$ cat src/rtl/mips_core_pkg.sv
// Shared predictor types: 2-bit PHT counter, its init value, saturating
// update helpers and the port-scheduler FSM state encoding.
package mips_core_pkg;

    typedef logic [1:0] pht_counter_t;

    localparam pht_counter_t PHT_INIT = 2'b01;  // weakly-not-taken

    typedef enum logic {PHT_INIT_S, PHT_RUN_S} pht_sched_state_t;

    function automatic pht_counter_t sat_inc(input pht_counter_t c);
        return (c == 2'b11) ? c : c + 2'b01;
    endfunction

    function automatic pht_counter_t sat_dec(input pht_counter_t c);
        return (c == 2'b00) ? c : c - 2'b01;
    endfunction

    // Counter value after a resolved branch with the given outcome.
    function automatic pht_counter_t pht_update(input pht_counter_t c, input logic taken);
        return taken ? sat_inc(c) : sat_dec(c);
    endfunction

endpackage

$ cat src/rtl/pht_port_scheduler_if.sv
// Decode/execute-side bundle of the PHT port scheduler: prediction request,
// one-cycle response and execute feedback. master = pipeline, slave = scheduler.
interface pht_port_scheduler_if #(parameter int IDX_W = 10);
    import mips_core_pkg::*;

    logic             req_valid;
    logic [IDX_W-1:0] req_index;
    logic             req_ready;
    logic             rsp_valid;
    pht_counter_t     rsp_counter;
    logic             rsp_pred;
    logic             fb_valid;
    logic [IDX_W-1:0] fb_index;
    pht_counter_t     fb_counter;
    logic             fb_outcome;
    logic             fb_drop;

    modport master (
        output req_valid, req_index, fb_valid, fb_index, fb_counter, fb_outcome,
        input  req_ready, rsp_valid, rsp_counter, rsp_pred, fb_drop
    );

    modport slave (
        input  req_valid, req_index, fb_valid, fb_index, fb_counter, fb_outcome,
        output req_ready, rsp_valid, rsp_counter, rsp_pred, fb_drop
    );

endinterface

$ cat src/rtl/pht_update_fifo.sv
// Circular queue of pending PHT writes {index, new counter}, with a
// youngest-match lookup so reads can see values not yet in the SRAM.
// The caller only pops when non-empty and only pushes into a full queue
// in the same cycle as a pop.
module pht_update_fifo
    import mips_core_pkg::*;
#(
    parameter int IDX_W  = 10,
    parameter int QDEPTH = 4
) (
    input  logic             clk,
    input  logic             rst_n,
    input  logic             push,
    input  logic [IDX_W-1:0] push_index,
    input  pht_counter_t     push_ctr,
    input  logic             pop,
    output logic [IDX_W-1:0] head_index,
    output pht_counter_t     head_ctr,
    output logic             full,
    output logic             empty,
    input  logic [IDX_W-1:0] lookup_index,
    output logic             lookup_hit,
    output pht_counter_t     lookup_ctr
);
    localparam int PTR_W = $clog2(QDEPTH);

    typedef struct packed {
        logic [IDX_W-1:0] index;
        pht_counter_t     ctr;
    } entry_t;

    entry_t           entries_q [QDEPTH];
    logic [PTR_W-1:0] rd_ptr_q, rd_ptr_d;
    logic [PTR_W-1:0] wr_ptr_q, wr_ptr_d;
    logic [PTR_W:0]   count_q, count_d;

    assign full       = (count_q == (PTR_W+1)'(QDEPTH));
    assign empty      = (count_q == '0);
    assign head_index = entries_q[rd_ptr_q].index;
    assign head_ctr   = entries_q[rd_ptr_q].ctr;

    // Pointer and occupancy bookkeeping.
    always_comb begin
        rd_ptr_d = rd_ptr_q + PTR_W'(pop);
        wr_ptr_d = wr_ptr_q + PTR_W'(push);
        count_d  = count_q + (PTR_W+1)'(push) - (PTR_W+1)'(pop);
    end

    // Walk live slots oldest to youngest so the last match (youngest) wins.
    always_comb begin
        logic [PTR_W-1:0] slot;
        lookup_hit = 1'b0;
        lookup_ctr = PHT_INIT;
        slot       = rd_ptr_q;
        for (int i = 0; i < QDEPTH; i++) begin
            slot = rd_ptr_q + PTR_W'(i);
            if (((PTR_W+1)'(i) < count_q) && (entries_q[slot].index == lookup_index)) begin
                lookup_hit = 1'b1;
                lookup_ctr = entries_q[slot].ctr;
            end
        end
    end

    // Queue control flops; reset flushes the queue.
    always_ff @(posedge clk) begin
        if (!rst_n) begin
            rd_ptr_q <= '0;
            wr_ptr_q <= '0;
            count_q  <= '0;
        end else begin
            rd_ptr_q <= rd_ptr_d;
            wr_ptr_q <= wr_ptr_d;
            count_q  <= count_d;
        end
    end

    // Entry storage write.
    // NOTE: entry storage is not reset; count_q alone defines which slots are live.
    always_ff @(posedge clk) begin
        if (push) begin
            entries_q[wr_ptr_q] <= '{index: push_index, ctr: push_ctr};
        end
    end

endmodule

$ cat src/rtl/pht_port_scheduler.sv
// Shares one single-port PHT SRAM between decode prediction reads and
// execute counter updates. Updates are queued; reads bypass from the queue
// (or a same-cycle feedback) so they see the newest value. After reset an
// init sweep writes weakly-not-taken to every entry.
// Optional build macro PHT_SCHED_STATS_EN adds saturating event counters.
module pht_port_scheduler
    import mips_core_pkg::*;
#(
    parameter int IDX_W    = 10,
    parameter int QDEPTH   = 4,
    parameter int WAIT_MAX = 8
) (
    input  logic                   clk,
    input  logic                   rst_n,
    pht_port_scheduler_if.slave    bus,
    output logic                   init_done,
    output logic                   mem_en,
    output logic                   mem_we,
    output logic [IDX_W-1:0]       mem_addr,
    output pht_counter_t           mem_wdata,
    input  pht_counter_t           mem_rdata
`ifdef PHT_SCHED_STATS_EN
    ,
    output logic [31:0]            stat_reads,
    output logic [31:0]            stat_writes,
    output logic [31:0]            stat_bypass,
    output logic [31:0]            stat_drops,
    output logic [31:0]            stat_forced
`endif
);
    localparam int WAIT_W = $clog2(WAIT_MAX + 1);

    pht_sched_state_t  state_q, state_d;
    logic [IDX_W-1:0]  ptr_q, ptr_d;
    logic [WAIT_W-1:0] wait_q, wait_d;
    logic              init_done_q, init_done_d;
    logic              fb_drop_q, fb_drop_d;
    logic              rsp_valid_q, rsp_valid_d;
    logic              use_mem_q, use_mem_d;
    pht_counter_t      rsp_hold_q, rsp_hold_d;

    logic              req_ready_c, accept, force_wr, bypass;
    logic              do_push, do_pop, q_full, q_empty, lookup_hit;
    logic [IDX_W-1:0]  head_index;
    pht_counter_t      head_ctr, lookup_ctr, fb_new;

    assign fb_new = pht_update(bus.fb_counter, bus.fb_outcome);

    pht_update_fifo #(.IDX_W(IDX_W), .QDEPTH(QDEPTH)) u_fifo (
        .clk          (clk),
        .rst_n        (rst_n),
        .push         (do_push),
        .push_index   (bus.fb_index),
        .push_ctr     (fb_new),
        .pop          (do_pop),
        .head_index   (head_index),
        .head_ctr     (head_ctr),
        .full         (q_full),
        .empty        (q_empty),
        .lookup_index (bus.req_index),
        .lookup_hit   (lookup_hit),
        .lookup_ctr   (lookup_ctr)
    );

    // Next state, port arbitration, enqueue decision and wait counter.
    // NOTE: every signal gets a default first so no path leaves it unassigned (no latch).
    always_comb begin
        state_d     = state_q;
        ptr_d       = ptr_q;
        wait_d      = wait_q;
        mem_en      = 1'b0;
        mem_we      = 1'b0;
        mem_addr    = ptr_q;
        mem_wdata   = PHT_INIT;
        req_ready_c = 1'b0;
        accept      = 1'b0;
        force_wr    = 1'b0;
        do_pop      = 1'b0;
        do_push     = 1'b0;
        fb_drop_d   = 1'b0;
        unique case (state_q)
            PHT_INIT_S: begin
                mem_en    = 1'b1;
                mem_we    = 1'b1;
                mem_addr  = ptr_q;
                mem_wdata = PHT_INIT;
                ptr_d     = ptr_q + IDX_W'(1);
                if (ptr_q == '1) state_d = PHT_RUN_S;
                fb_drop_d = bus.fb_valid;
            end
            PHT_RUN_S: begin
                force_wr = !q_empty && (q_full || (wait_q == WAIT_W'(WAIT_MAX)));
                if (force_wr || (!bus.req_valid && !q_empty)) begin
                    mem_en    = 1'b1;
                    mem_we    = 1'b1;
                    mem_addr  = head_index;
                    mem_wdata = head_ctr;
                    do_pop    = 1'b1;
                end else if (bus.req_valid) begin
                    mem_en   = 1'b1;
                    mem_addr = bus.req_index;
                    accept   = 1'b1;
                end
                req_ready_c = !force_wr;
                do_push     = bus.fb_valid && (!q_full || do_pop);
                fb_drop_d   = bus.fb_valid && !do_push;
                if (do_pop)        wait_d = '0;
                else if (!q_empty) wait_d = wait_q + WAIT_W'(1);
            end
            default: state_d = PHT_INIT_S;
        endcase
        init_done_d = (state_d == PHT_RUN_S);
        // Keep the SRAM and the decode handshake quiet while reset is held.
        if (!rst_n) begin
            mem_en      = 1'b0;
            mem_we      = 1'b0;
            req_ready_c = 1'b0;
        end
    end

    // Bypass selection at acceptance: same-cycle feedback, then queue, then SRAM.
    always_comb begin
        rsp_valid_d = accept;
        use_mem_d   = 1'b0;
        rsp_hold_d  = rsp_hold_q;
        bypass      = 1'b0;
        if (accept) begin
            if (bus.fb_valid && (bus.fb_index == bus.req_index)) begin
                rsp_hold_d = fb_new;
                bypass     = 1'b1;
            end else if (lookup_hit) begin
                rsp_hold_d = lookup_ctr;
                bypass     = 1'b1;
            end else begin
                use_mem_d  = 1'b1;
            end
        end
    end

    // Scheduler state and response registers.
    // NOTE: non-blocking assignments so every flop samples pre-edge values.
    always_ff @(posedge clk) begin
        if (!rst_n) begin
            state_q     <= PHT_INIT_S;
            ptr_q       <= '0;
            wait_q      <= '0;
            init_done_q <= 1'b0;
            fb_drop_q   <= 1'b0;
            rsp_valid_q <= 1'b0;
            use_mem_q   <= 1'b0;
            rsp_hold_q  <= PHT_INIT;
        end else begin
            state_q     <= state_d;
            ptr_q       <= ptr_d;
            wait_q      <= wait_d;
            init_done_q <= init_done_d;
            fb_drop_q   <= fb_drop_d;
            rsp_valid_q <= rsp_valid_d;
            use_mem_q   <= use_mem_d;
            rsp_hold_q  <= rsp_hold_d;
        end
    end

    assign init_done       = init_done_q;
    assign bus.req_ready   = req_ready_c;
    assign bus.fb_drop     = fb_drop_q;
    assign bus.rsp_valid   = rsp_valid_q;
    assign bus.rsp_counter = use_mem_q ? mem_rdata : rsp_hold_q;
    assign bus.rsp_pred    = bus.rsp_counter[1];

`ifdef PHT_SCHED_STATS_EN
    logic [31:0] reads_q, reads_d, writes_q, writes_d, bypass_q, bypass_d;
    logic [31:0] drops_q, drops_d, forced_q, forced_d;
    logic        in_run;

    assign in_run = (state_q == PHT_RUN_S);

    // Saturating event counters, RUN-state events only.
    always_comb begin
        reads_d  = reads_q  + 32'((accept             && reads_q  != '1) ? 1 : 0);
        writes_d = writes_q + 32'((do_pop             && writes_q != '1) ? 1 : 0);
        bypass_d = bypass_q + 32'((bypass             && bypass_q != '1) ? 1 : 0);
        drops_d  = drops_q  + 32'((in_run && fb_drop_d && drops_q != '1) ? 1 : 0);
        forced_d = forced_q + 32'((force_wr           && forced_q != '1) ? 1 : 0);
    end

    // Statistics registers, cleared by reset.
    always_ff @(posedge clk) begin
        if (!rst_n) begin
            reads_q  <= '0;
            writes_q <= '0;
            bypass_q <= '0;
            drops_q  <= '0;
            forced_q <= '0;
        end else begin
            reads_q  <= reads_d;
            writes_q <= writes_d;
            bypass_q <= bypass_d;
            drops_q  <= drops_d;
            forced_q <= forced_d;
        end
    end

    assign stat_reads  = reads_q;
    assign stat_writes = writes_q;
    assign stat_bypass = bypass_q;
    assign stat_drops  = drops_q;
    assign stat_forced = forced_q;
`endif

endmodule

$ cat src/flat_wrapper.sv
// flat-port wrapper written by rule: the top's interface ports become plain ports
module pht_port_scheduler_flat import mips_core_pkg::*;
#(
    parameter int IDX_W    = 10,
    parameter int QDEPTH   = 4,
    parameter int WAIT_MAX = 8
)
  (clk, rst_n, init_done, mem_en, mem_we, mem_addr, mem_wdata, mem_rdata, bus_req_valid, bus_req_index, bus_fb_valid, bus_fb_index, bus_fb_counter, bus_fb_outcome, bus_req_ready, bus_rsp_valid, bus_rsp_counter, bus_rsp_pred, bus_fb_drop);
  pht_port_scheduler_if #(.IDX_W(IDX_W)) bus_i ();
  input  logic clk;
  input  logic rst_n;
  output logic init_done;
  output logic mem_en;
  output logic mem_we;
  output logic [IDX_W-1:0] mem_addr;
  output pht_counter_t mem_wdata;
  input  pht_counter_t mem_rdata;
  input wire logic [$bits(bus_i.req_valid)-1:0] bus_req_valid;
  input wire logic [$bits(bus_i.req_index)-1:0] bus_req_index;
  input wire logic [$bits(bus_i.fb_valid)-1:0] bus_fb_valid;
  input wire logic [$bits(bus_i.fb_index)-1:0] bus_fb_index;
  input wire logic [$bits(bus_i.fb_counter)-1:0] bus_fb_counter;
  input wire logic [$bits(bus_i.fb_outcome)-1:0] bus_fb_outcome;
  output wire logic [$bits(bus_i.req_ready)-1:0] bus_req_ready;
  output wire logic [$bits(bus_i.rsp_valid)-1:0] bus_rsp_valid;
  output wire logic [$bits(bus_i.rsp_counter)-1:0] bus_rsp_counter;
  output wire logic [$bits(bus_i.rsp_pred)-1:0] bus_rsp_pred;
  output wire logic [$bits(bus_i.fb_drop)-1:0] bus_fb_drop;
  assign bus_i.req_valid = bus_req_valid;
  assign bus_i.req_index = bus_req_index;
  assign bus_i.fb_valid = bus_fb_valid;
  assign bus_i.fb_index = bus_fb_index;
  assign bus_i.fb_counter = bus_fb_counter;
  assign bus_i.fb_outcome = bus_fb_outcome;
  assign bus_req_ready = bus_i.req_ready;
  assign bus_rsp_valid = bus_i.rsp_valid;
  assign bus_rsp_counter = bus_i.rsp_counter;
  assign bus_rsp_pred = bus_i.rsp_pred;
  assign bus_fb_drop = bus_i.fb_drop;
  pht_port_scheduler #(.IDX_W(IDX_W), .QDEPTH(QDEPTH), .WAIT_MAX(WAIT_MAX)) u_core (.clk(clk), .rst_n(rst_n), .bus(bus_i), .init_done(init_done), .mem_en(mem_en), .mem_we(mem_we), .mem_addr(mem_addr), .mem_wdata(mem_wdata), .mem_rdata(mem_rdata));
endmodule
$ cat config.mk
export PLATFORM = asap7
export DESIGN_NAME = pht_port_scheduler_flat
export DESIGN_NICKNAME = d
export VERILOG_FILES = /design/src/rtl/mips_core_pkg.sv /design/src/rtl/pht_port_scheduler_if.sv /design/src/rtl/pht_update_fifo.sv /design/src/rtl/pht_port_scheduler.sv /design/src/flat_wrapper.sv
export SDC_FILE = /design/constraint.sdc
export NUM_CORES = 1
export LEC_CHECK = 0
export BUFFER_PORTS_ARGS = -buffer_cell BUFx2_ASAP7_75t_R
export CAP_MARGIN = 30
export CORE_UTILIZATION = 55
export CORNER = WC
export CTS_CLUSTER_SIZE = 12
export DETAILED_ROUTE_END_ITERATION = 12
export GPL_TIMING_DRIVEN = 0
export HOLD_SLACK_MARGIN = 5.0
export PLACE_DENSITY = 0.76
export RECOVER_POWER = 100
export SKIP_CTS_REPAIR_TIMING = 1
export SLEW_MARGIN = 20
export SYNTH_ARGS = -nofsm -noshare
export SYNTH_HDL_FRONTEND = slang
export SYNTH_SLANG_ARGS = --single-unit
$ cat constraint.sdc
# times in ps, capacitances in fF
create_clock -name clk -period 880 [get_ports clk]
set_clock_uncertainty 5 [all_clocks]
set_input_delay 88 -clock clk [delete_from_list [all_inputs] [get_ports clk]]
set_output_delay 88 -clock clk [all_outputs]
set_load 5 [all_outputs]
# Yosys cells after proc, flatten, opt, wreduce, memory -nomap -nowiden
# Memory sizes are Yosys's and may differ from the RTL's. A register that Yosys moved wholly into a read port is not among the register bits.
# Index checks and enable logic that the tools add are counted.
# totals
memories	1
mem_bits_ro	0
register_bits	27
latchBits	0
elab_cells	104
ramBits	48
# mem_list
memory	depth	word_bits	rd	rd_ports_with_merged_regs	wr	line	text
u_core.u_fifo.entries_q	4	12	4	1	1	pht_update_fifo.sv:32	entry_t entries_q [QDEPTH];
# op_classes
n_reduce_logical	23
mul	0
mux	42
n_shift	0
eq_ne	10
n_addsub	11
div_mod_pow	0
n_lt_le_gt_ge	4
bitwise	3
# ops
op	n
$eq A10 B10 Y1	5
$mux W2	12
$mux W1	21
$mux W10	2
$pmux W10 S2	1
$add A10 B1 Y10 const B	1
$eq A10 B10 Y1 const B	1
$logic_and A1 B1 Y1	9
$mux W4	2
$lt A1 B3 Y1 const A	2
$lt A2 B3 Y1 const A	2
$pmux W1 S2	3
$logic_not A1 Y1	5
$add A2 B1 Y2	2
$add A2 B1 Y2 const B	2
$add A2 B2 Y2 const B	2
$add A4 B1 Y4 const B	1
$eq A4 B4 Y1 const B	1
$pmux W2 S2	1
$reduce_and A2 Y1	2
$add A3 B1 Y3	1
$eq A3 B3 Y1 const B	1
$logic_not A3 Y1	1
$logic_or A1 B1 Y1	3
8 further kinds	10

# Longest topological paths before layout
# Gate-level depths: netlist (run 1).
# depth
depth_word	11
mapped_depth	12

# Hierarchy
# Synthesis (run 1) repeated with hierarchy kept, for this count alone.
# unflattened
cells_unflattened	696
hier_area_um2	83.573
# by_module_without_submodules
mod	seq_area_each_um2	n_inst	cells_each	area_each_um2
pht_update_fifo	16.038	1	517	61.367
pht_port_scheduler	5.832	1	179	22.205

# Worst setup path after synthesis (run 1)
# Ideal clock, no wire load.
# synth_path
path_kind	reg2reg
startpoint	reg u_core.u_fifo.rd_ptr_q[0]
endpoint	reg u_core.rsp_hold_q[1]
arrival_ps	562.3
period_less_slack_ps	596.1
path_buffers	2
path_stages_with_launch	12
setup_time_ps	28.8
slack_ps	283.9
cell_sequence	DFFHQNx1 > BUFx12f > BUFx12f > NAND2x1 > OA211x2 > AO21x2 > XNOR2x2 > AND5x1 > AND5x1 > OA31x2 > OA21x2 > OA31x2
# synth_between
elab_chain_cells	9
word_cells_on_any_way	20
classes_between	3 x add/sub; 3 x eq/ne; 8 x mux; 5 x reduce/logical; 1 x memory
# synth_rtl
element	line	text
start: declaration	pht_update_fifo.sv:33	logic [PTR_W-1:0] rd_ptr_q, rd_ptr_d;
start signal: assignment	pht_update_fifo.sv:71	rd_ptr_q <= rd_ptr_d;
$add A2 B1 Y2	pht_update_fifo.sv:56	slot = rd_ptr_q + PTR_W'(i);
$mem_v2 Z4 W12 *	n/a	
$eq A10 B10 Y1	pht_update_fifo.sv:57	if (((PTR_W+1)'(i) < count_q) && (entries_q[slot].index == lookup_index)) begin
$logic_and A1 B1 Y1	pht_update_fifo.sv:57	
$mux W2 / $mux W1 (equally long branches) (3 in series)	pht_update_fifo.sv:57	
$mux W2 / $reduce_bool A2 Y1 (equally long branches)	n/a	
$mux W2 / $reduce_and A2 Y1 (equally long branches)	n/a	
end signal: assignment	pht_port_scheduler.sv:160	rsp_hold_q <= rsp_hold_d;
end: declaration	pht_port_scheduler.sv:40	pht_counter_t rsp_hold_q, rsp_hold_d;
# Mark *: on every way between the ends. The rest lies on a longest branch, timed or not. The select of a mux whose other input is x is not followed.
# A chain may end at the register's enable or synchronous reset.

==> flow_metrics.tcl, run 1 <==
set metrics [dict create \
    status "complete, no violations" \
    slowest_stage "DFFHQNx1" \
    dp_hpwl_mm 1.87 \
    synth_cells 760 \
    fin_setup_tns_ps 0 \
    track_usage_pct 12.7 \
    path_cells "BUFx2 > BUFx2 > BUFx2 > BUFx2 > NAND2x1 > OA21x2 > AND2x2 > AO21x1 > AND3x1 > BUFx2" \
    cts_max_path_buffers 2 \
    ant_nets 0 \
    fin_cells 911 \
    clkLatencyLatePin_ps 98 \
    grt_pass1_vias 6766 \
    cts_sinks 75 \
    power.density_mw_per_mm2 1620 \
    yosysSeqAreaShare_pct 23.8 \
    routedWlPerCell_um 2.62 \
    cts_tree "done" \
    grt.overflow.total 0 \
    diodes 0 \
    grt_max_degree 14 \
    whs_ps 13.9 \
    start_kind "flip-flop" \
    drv_slew 0 \
    clkTransAtPathRegs_ps 38 \
    place_congestion 0.687 \
    io_pins 50 \
    cts_buffers 9 \
    drcViolationCount 0 \
    core-area_um2 164 \
    dr.pass1.iters 4 \
    die_x_um 14.9 \
    syn_avg_cell_area_um2 0.121 \
    final_layout_size_suffix_gt1_share_pct 44.1 \
    worst-setup-path-type "reg2out" \
    ys_async_sr_fraction_pct 0 \
    place_inst 895 \
    cpPeakStageDelay_ps 80 \
    slew_headroom_pct 46.5 \
    initial_core_util_pct 56.2 \
    syn-num-nets 790 \
    syn-cell-area_um2 92.0 \
    crit_family "buffers and inverters" \
    fmax_mhz 1320 \
    peakVddDrop_v 0.000559 \
    seq_area_um2 21.9 \
    drt-total-wl_mm 2.39 \
    power_mw 0.160 \
    cp.arrival_ps 666 \
    cp.buffers_inverters 5 \
    num_rows 47 \
    via_per_inst 8.44 \
    fp.dieH_um 14.9 \
    portBuffers 41 \
    cp-end-kind "output port" \
    tightestPinTransition_ps 171 \
    hold_path_class "in2reg" \
    setup-violations-final 0 \
    finalWorstSetupSlack_ps 121 \
    clock-root-buffer "BUFx4" \
    vias 7692 \
    hold_violations 0 \
    p_leak_nw 1360 \
    rsz0062_at_grt "false" \
    grt_pass1_wl_mm 3.55 \
    synth_cell_types 44 \
    syn_to_final_growth_pct 7.62 \
    dieArea_um2 223 \
    min_period_over_period_pct 86.3 \
    cap_viol_max_count 0 \
    worst_path_most_repeated_cell "BUFx2" \
    first_iter_violations 233 \
    layout.nets 842 \
    min_period_ps 759 \
    ys_ff_latch 75 \
    cp.required_ps 787 \
    worstPathMaxFanout 10 \
    yosysWarnings 1 \
    synthFlopType "DFFHQNx1" \
    fill_cells 871 \
    htreeDepth 3 \
    pre_cts_slack_ps 220 \
    multi_input_comb_area_um2 62.4 \
]
-- report_power, final --
group          internal [mW]  switching [mW]
Sequential            0.0801         0.00195
Combinational         0.0141          0.0139
Clock                 0.0179          0.0307
-- layer usage --
metal | track usage (%) | vias to the layer above | wire [um]
M1 | - | 2803 | -
M2 | 28.7 | 4178 | 840
M3 | 26.6 | 629 | 1190
M4 | 3.04 | 73 | 285
M5 | 3.09 | 9 | 66
M6 | 0 | 0 | 5
M7 | 0 | - | 0
-- synth_stat cells (3+ instances only) --
master	number	area (um2)
AND2x2	48	4.20
AND3x1	31	2.71
AND4x1	13	1.33
AND5x1	18	2.10
AO211x2	3	0.700
AO21x1	55	4.81
AO21x2	3	0.306
AO32x1	3	0.350
AOI211x1	5	0.875
AOI21x1	16	1.87
AOI221x1	3	0.612
AOI22x1	17	2.48
BUFx12f	4	1.05
BUFx2	42	3.06
BUFx3	6	0.525
BUFx6f	5	0.729
DFFHQNx1	75	21.9
INVx1	50	2.19
NAND2x1	89	7.79
NAND3x1	7	1.12
NOR2x1	11	0.962
OA211x2	39	4.55
OA21x2	72	7.35
OA22x2	7	1.02
OAI21x1	23	2.68
OAI22x1	12	1.75
OR2x2	26	2.27
OR3x1	20	1.75
XNOR2x2	36	5.77
-- metrics by stage --
stage	area [um2]	util, %
4_1_cts	99.2	60.6
2_1_floorplan	92.0	-
3_3_place_gp	97.7	59.7
3_5_place_dp	97.7	59.7
6_report	99.0	60.5
5_1_grt	99.0	60.5
-- registers in the layout, summed over array words and instances, names as in the netlist --
register and count:
u_core.ptr_q 10, u_core.u_fifo.wr_ptr_q 2, u_core.rsp_hold_q 2, u_core.u_fifo.rd_ptr_q 2, u_core.u_fifo.count_q 3, u_core.bus.rsp_valid 1
u_core.use_mem_q 1, u_core.u_fifo.entries_q 48, u_core.wait_q 4, u_core.init_done 1, u_core.bus.fb_drop 1
-- logic make-up after synthesis --
group,Yosys count,share of synthesized area (%)
and+or+nand+nor,271,27.6
AOI/OAI and AO/OA,265,33.2
buffers and inverters,109,8.41
DFF,75,23.8
xor gates and xnor gates,37,6.45
adders and majority gates,3,0.507
-- cell type report --
class                      count  area share (%)
timing repair buffer          41            3.02
inverter                      51            2.28
multi-input combinational    576            63.0
buffer                        58            5.33
clock inverter                 6           0.501
sequential                    75            22.1
clock buffer                  10            1.00
tap                           94            2.77
-- path summary, 6_finish.rpt --
check,start,end,slack (ps),depth (start not counted)
max,u_core.u_fifo.rd_ptr_q[0],mem_wdata[1],121,10
min,rst_n,u_core.bus.rsp_valid,14,2
max reg2reg,u_core.u_fifo.rd_ptr_q[0],u_core.rsp_hold_q[1],189,11
min reg2reg,u_core.u_fifo.entries_q[0][9],u_core.u_fifo.entries_q[0][9],87,1
-- cells in the final DEF (no fill, tap or decap), types with 2 or more instances in the layout --
| master | netlist | layout |
|---|---|---|
| INVx5 | 0 | 2 |
| OA31x2 | 2 | 2 |
| OA22x2 | 7 | 7 |
| AOI211x1 | 5 | 5 |
| OA211x2 | 39 | 39 |
| NAND2x1 | 89 | 89 |
| AND3x1 | 31 | 31 |
| AO21x2 | 3 | 3 |
| NOR3x1 | 2 | 2 |
| DFFHQNx1 | 75 | 75 |
| OA21x2 | 72 | 72 |
| OAI22x1 | 12 | 12 |
| AO32x1 | 3 | 3 |
| MAJx2 | 2 | 2 |
| OAI21x1 | 23 | 23 |
| AOI22x1 | 17 | 17 |
| BUFx4 | 0 | 9 |
| INVx3 | 1 | 5 |
| BUFx3 | 6 | 5 |
| BUFx12f | 4 | 3 |
| OR2x2 | 26 | 26 |
| OR5x1 | 2 | 2 |
| AOI221x1 | 3 | 3 |
| XNOR2x2 | 36 | 36 |
| INVx1 | 50 | 50 |
| OR3x1 | 20 | 20 |
| AOI21x1 | 16 | 16 |
| AND2x2 | 48 | 48 |
| AND5x1 | 18 | 18 |
| OR4x1 | 2 | 2 |
| AO211x2 | 3 | 3 |
| NOR2x1 | 11 | 11 |
| BUFx2 | 42 | 86 |
| NAND3x1 | 7 | 7 |
| AND4x1 | 13 | 13 |
| BUFx6f | 5 | 5 |
| AO22x1 | 2 | 2 |
| AO21x1 | 55 | 55 |
No activity file was read; power rests on OpenSTA's default activity.
==> run 2, diff against run 1 <==
--- a/config.mk
+++ b/config.mk
@@ -13,7 +13,7 @@
 export DETAILED_ROUTE_END_ITERATION = 12
 export GPL_TIMING_DRIVEN = 0
 export HOLD_SLACK_MARGIN = 5.0
-export PLACE_DENSITY = 0.76
+export PLACE_DENSITY = 0.85
 export RECOVER_POWER = 100
 export SKIP_CTS_REPAIR_TIMING = 1
 export SLEW_MARGIN = 20
==> flow_metrics.tcl, run 2 (synthesized netlist as in run 1, its figures left out) <==
set metrics [dict create \
    drcViolationCount 0 \
    cts_tree "done" \
    regMostFlops "u_core.u_fifo.entries_q" \
    clock-root-buffer "BUFx4" \
    hold_violations 0 \
    fin_setup_tns_ps 0 \
    die_x_um 14.9 \
    syn_to_final_growth_pct 7.78 \
    status "complete, no violations" \
    dp_hpwl_mm 1.80 \
    initial_core_util_pct 56.2 \
    reg.largest.list "u_core.u_fifo.entries_q: 48 flops, u_core.ptr_q: 10 flops, u_core.wait_q: 4 flops" \
    portBuffers 41 \
    cp.buffers_inverters 5 \
    largest_reg_flops 48 \
    cts_max_path_buffers 2 \
    min_period_ps 751 \
    cp.arrival_ps 658 \
    crit_start "u_core.u_fifo.rd_ptr_q[0]" \
    reg2reg_from "u_core.u_fifo.rd_ptr_q[0]" \
    num_rows 47 \
    fin_area_um2 99.2 \
    dieArea_um2 223 \
    track_usage_pct 12.4 \
    hold_path_class "in2reg" \
    cp.required_ps 787 \
    fmax_mhz 1330 \
    first_iter_violations 263 \
    cts_buffers 9 \
    cts_sinks 75 \
    worst_path_most_repeated_cell "BUFx2" \
    final_layout_size_suffix_gt1_share_pct 44.1 \
    dr.pass1.iters 4 \
    drt-total-wl_mm 2.28 \
    layout.nets 842 \
    rsz0062_at_grt "false" \
    grt_pass1_wl_mm 3.48 \
    peakVddDrop_v 0.000796 \
    htreeDepth 3 \
    grt_max_degree 14 \
    fill_cells 922 \
    tightestPinTransition_ps 165 \
    slowest_stage "DFFHQNx1" \
    grt_pass1_vias 6750 \
    io_pins 50 \
    clkTransAtPathRegs_ps 38 \
    min_period_over_period_pct 85.3 \
    core-area_um2 164 \
    layout_common_cells "89 x NAND2x1, 86 x BUFx2, 75 x DFFHQNx1" \
    start_kind "flip-flop" \
    setup-violations-final 0 \
    power_mw 0.163 \
    multi_input_comb_area_um2 62.4 \
    crit_family "buffers and inverters" \
    swShare_pct 28.3 \
    clkPwrFrac_pct 31.8 \
    p_leak_nw 1360 \
    grt.overflow.total 0 \
    drv_slew 0 \
    place_congestion 0.709 \
    cap_viol_max_count 0 \
    ant_nets 0 \
    diodes 0 \
    via_per_inst 8.23 \
    dpl_cell_area_um2 97.7 \
    path_cells "BUFx2 > BUFx2 > BUFx2 > BUFx2 > NAND2x1 > OA21x2 > AND2x2 > AO21x1 > AND3x1 > BUFx2" \
    seq_power_share_pct 50.5 \
    seq_area_um2 21.9 \
    pwr-share-comb_pct 17.7 \
    worstPathMaxFanout 10 \
    cp-end-kind "output port" \
    power.density_mw_per_mm2 1640 \
    fp.dieH_um 14.9 \
    clkLatencyLatePin_ps 97 \
    slew_headroom_pct 48.6 \
    cpPeakStageDelay_ps 79 \
    layout_commonest_cell "NAND2x1" \
    p_int_mw 0.116 \
    routedWlPerCell_um 2.50 \
    worst-setup-path-type "reg2out" \
    vias 7500 \
    hp-start "rst_n" \
    p_sw_mw 0.0461 \
]
-- run 2: cell types whose count changed in the layout (fill, tap and decap cells not counted) --
cell,change
BUFx10,+1
INVx3,-1
INVx5,-1
INVx6,+1
-- run 2: final cells by class --
class                   instances  area share [%]
repair buffers                 41            3.01
clock buffers                  11            1.21
flip-flops and latches         75            22.1
well taps                      94            2.76
plain buffers                  58            5.32
clock inverters                 5           0.441
multi-input cells             576            62.9
inverters                      51            2.28
-- run 2: power groups by stage --
| stage | Sequential (mW) | Clock, mW | Combinational (mW) |
|---|---|---|---|
| 6_report | 0.0823 | 0.0518 | 0.0289 |
| 4_1_cts | 0.0823 | 0.0515 | 0.0285 |
| 3_5_place_dp | 0.0854 | 0 | 0.0285 |
| 3_3_place_gp | 0.0854 | 0 | 0.0283 |
| 5_1_grt | 0.0824 | 0.0540 | 0.0299 |
| 2_1_floorplan | 0.0851 | 0 | 0.0231 |
-- run 2: through the flow --
step	std cells	setup WS, ps	utilization (%)	hold WS [ps]
after global placement	895	225	59.7	83.7
after global routing	911	111	60.6	10.3
after CTS	911	170	60.7	12.9
after floorplan	760	284	-	78.7
final	911	129	60.6	14.2
after detailed placement	895	228	59.7	84.8
-- run 2: final timing paths --
path | slack (ps) | endpoint | cells after the start
max | 129 | mem_wdata[1] | 10
min | 14 | u_core.bus.rsp_valid | 2
max reg2reg | 187 | u_core.rsp_hold_q[1] | 11
min reg2reg | 87 | u_core.u_fifo.entries_q[0][9] | 1
-- run 2: routing by layer --
metal / up-vias / routed length, um / global-route usage, %
M7: - / 0 / 0
M6: 0 / 2 / 0
M5: 4 / 57 / 2.83
M4: 88 / 313 / 3.93
M3: 619 / 1120 / 25.1
M2: 3986 / 790 / 28.3
M1: 2803 / - / -
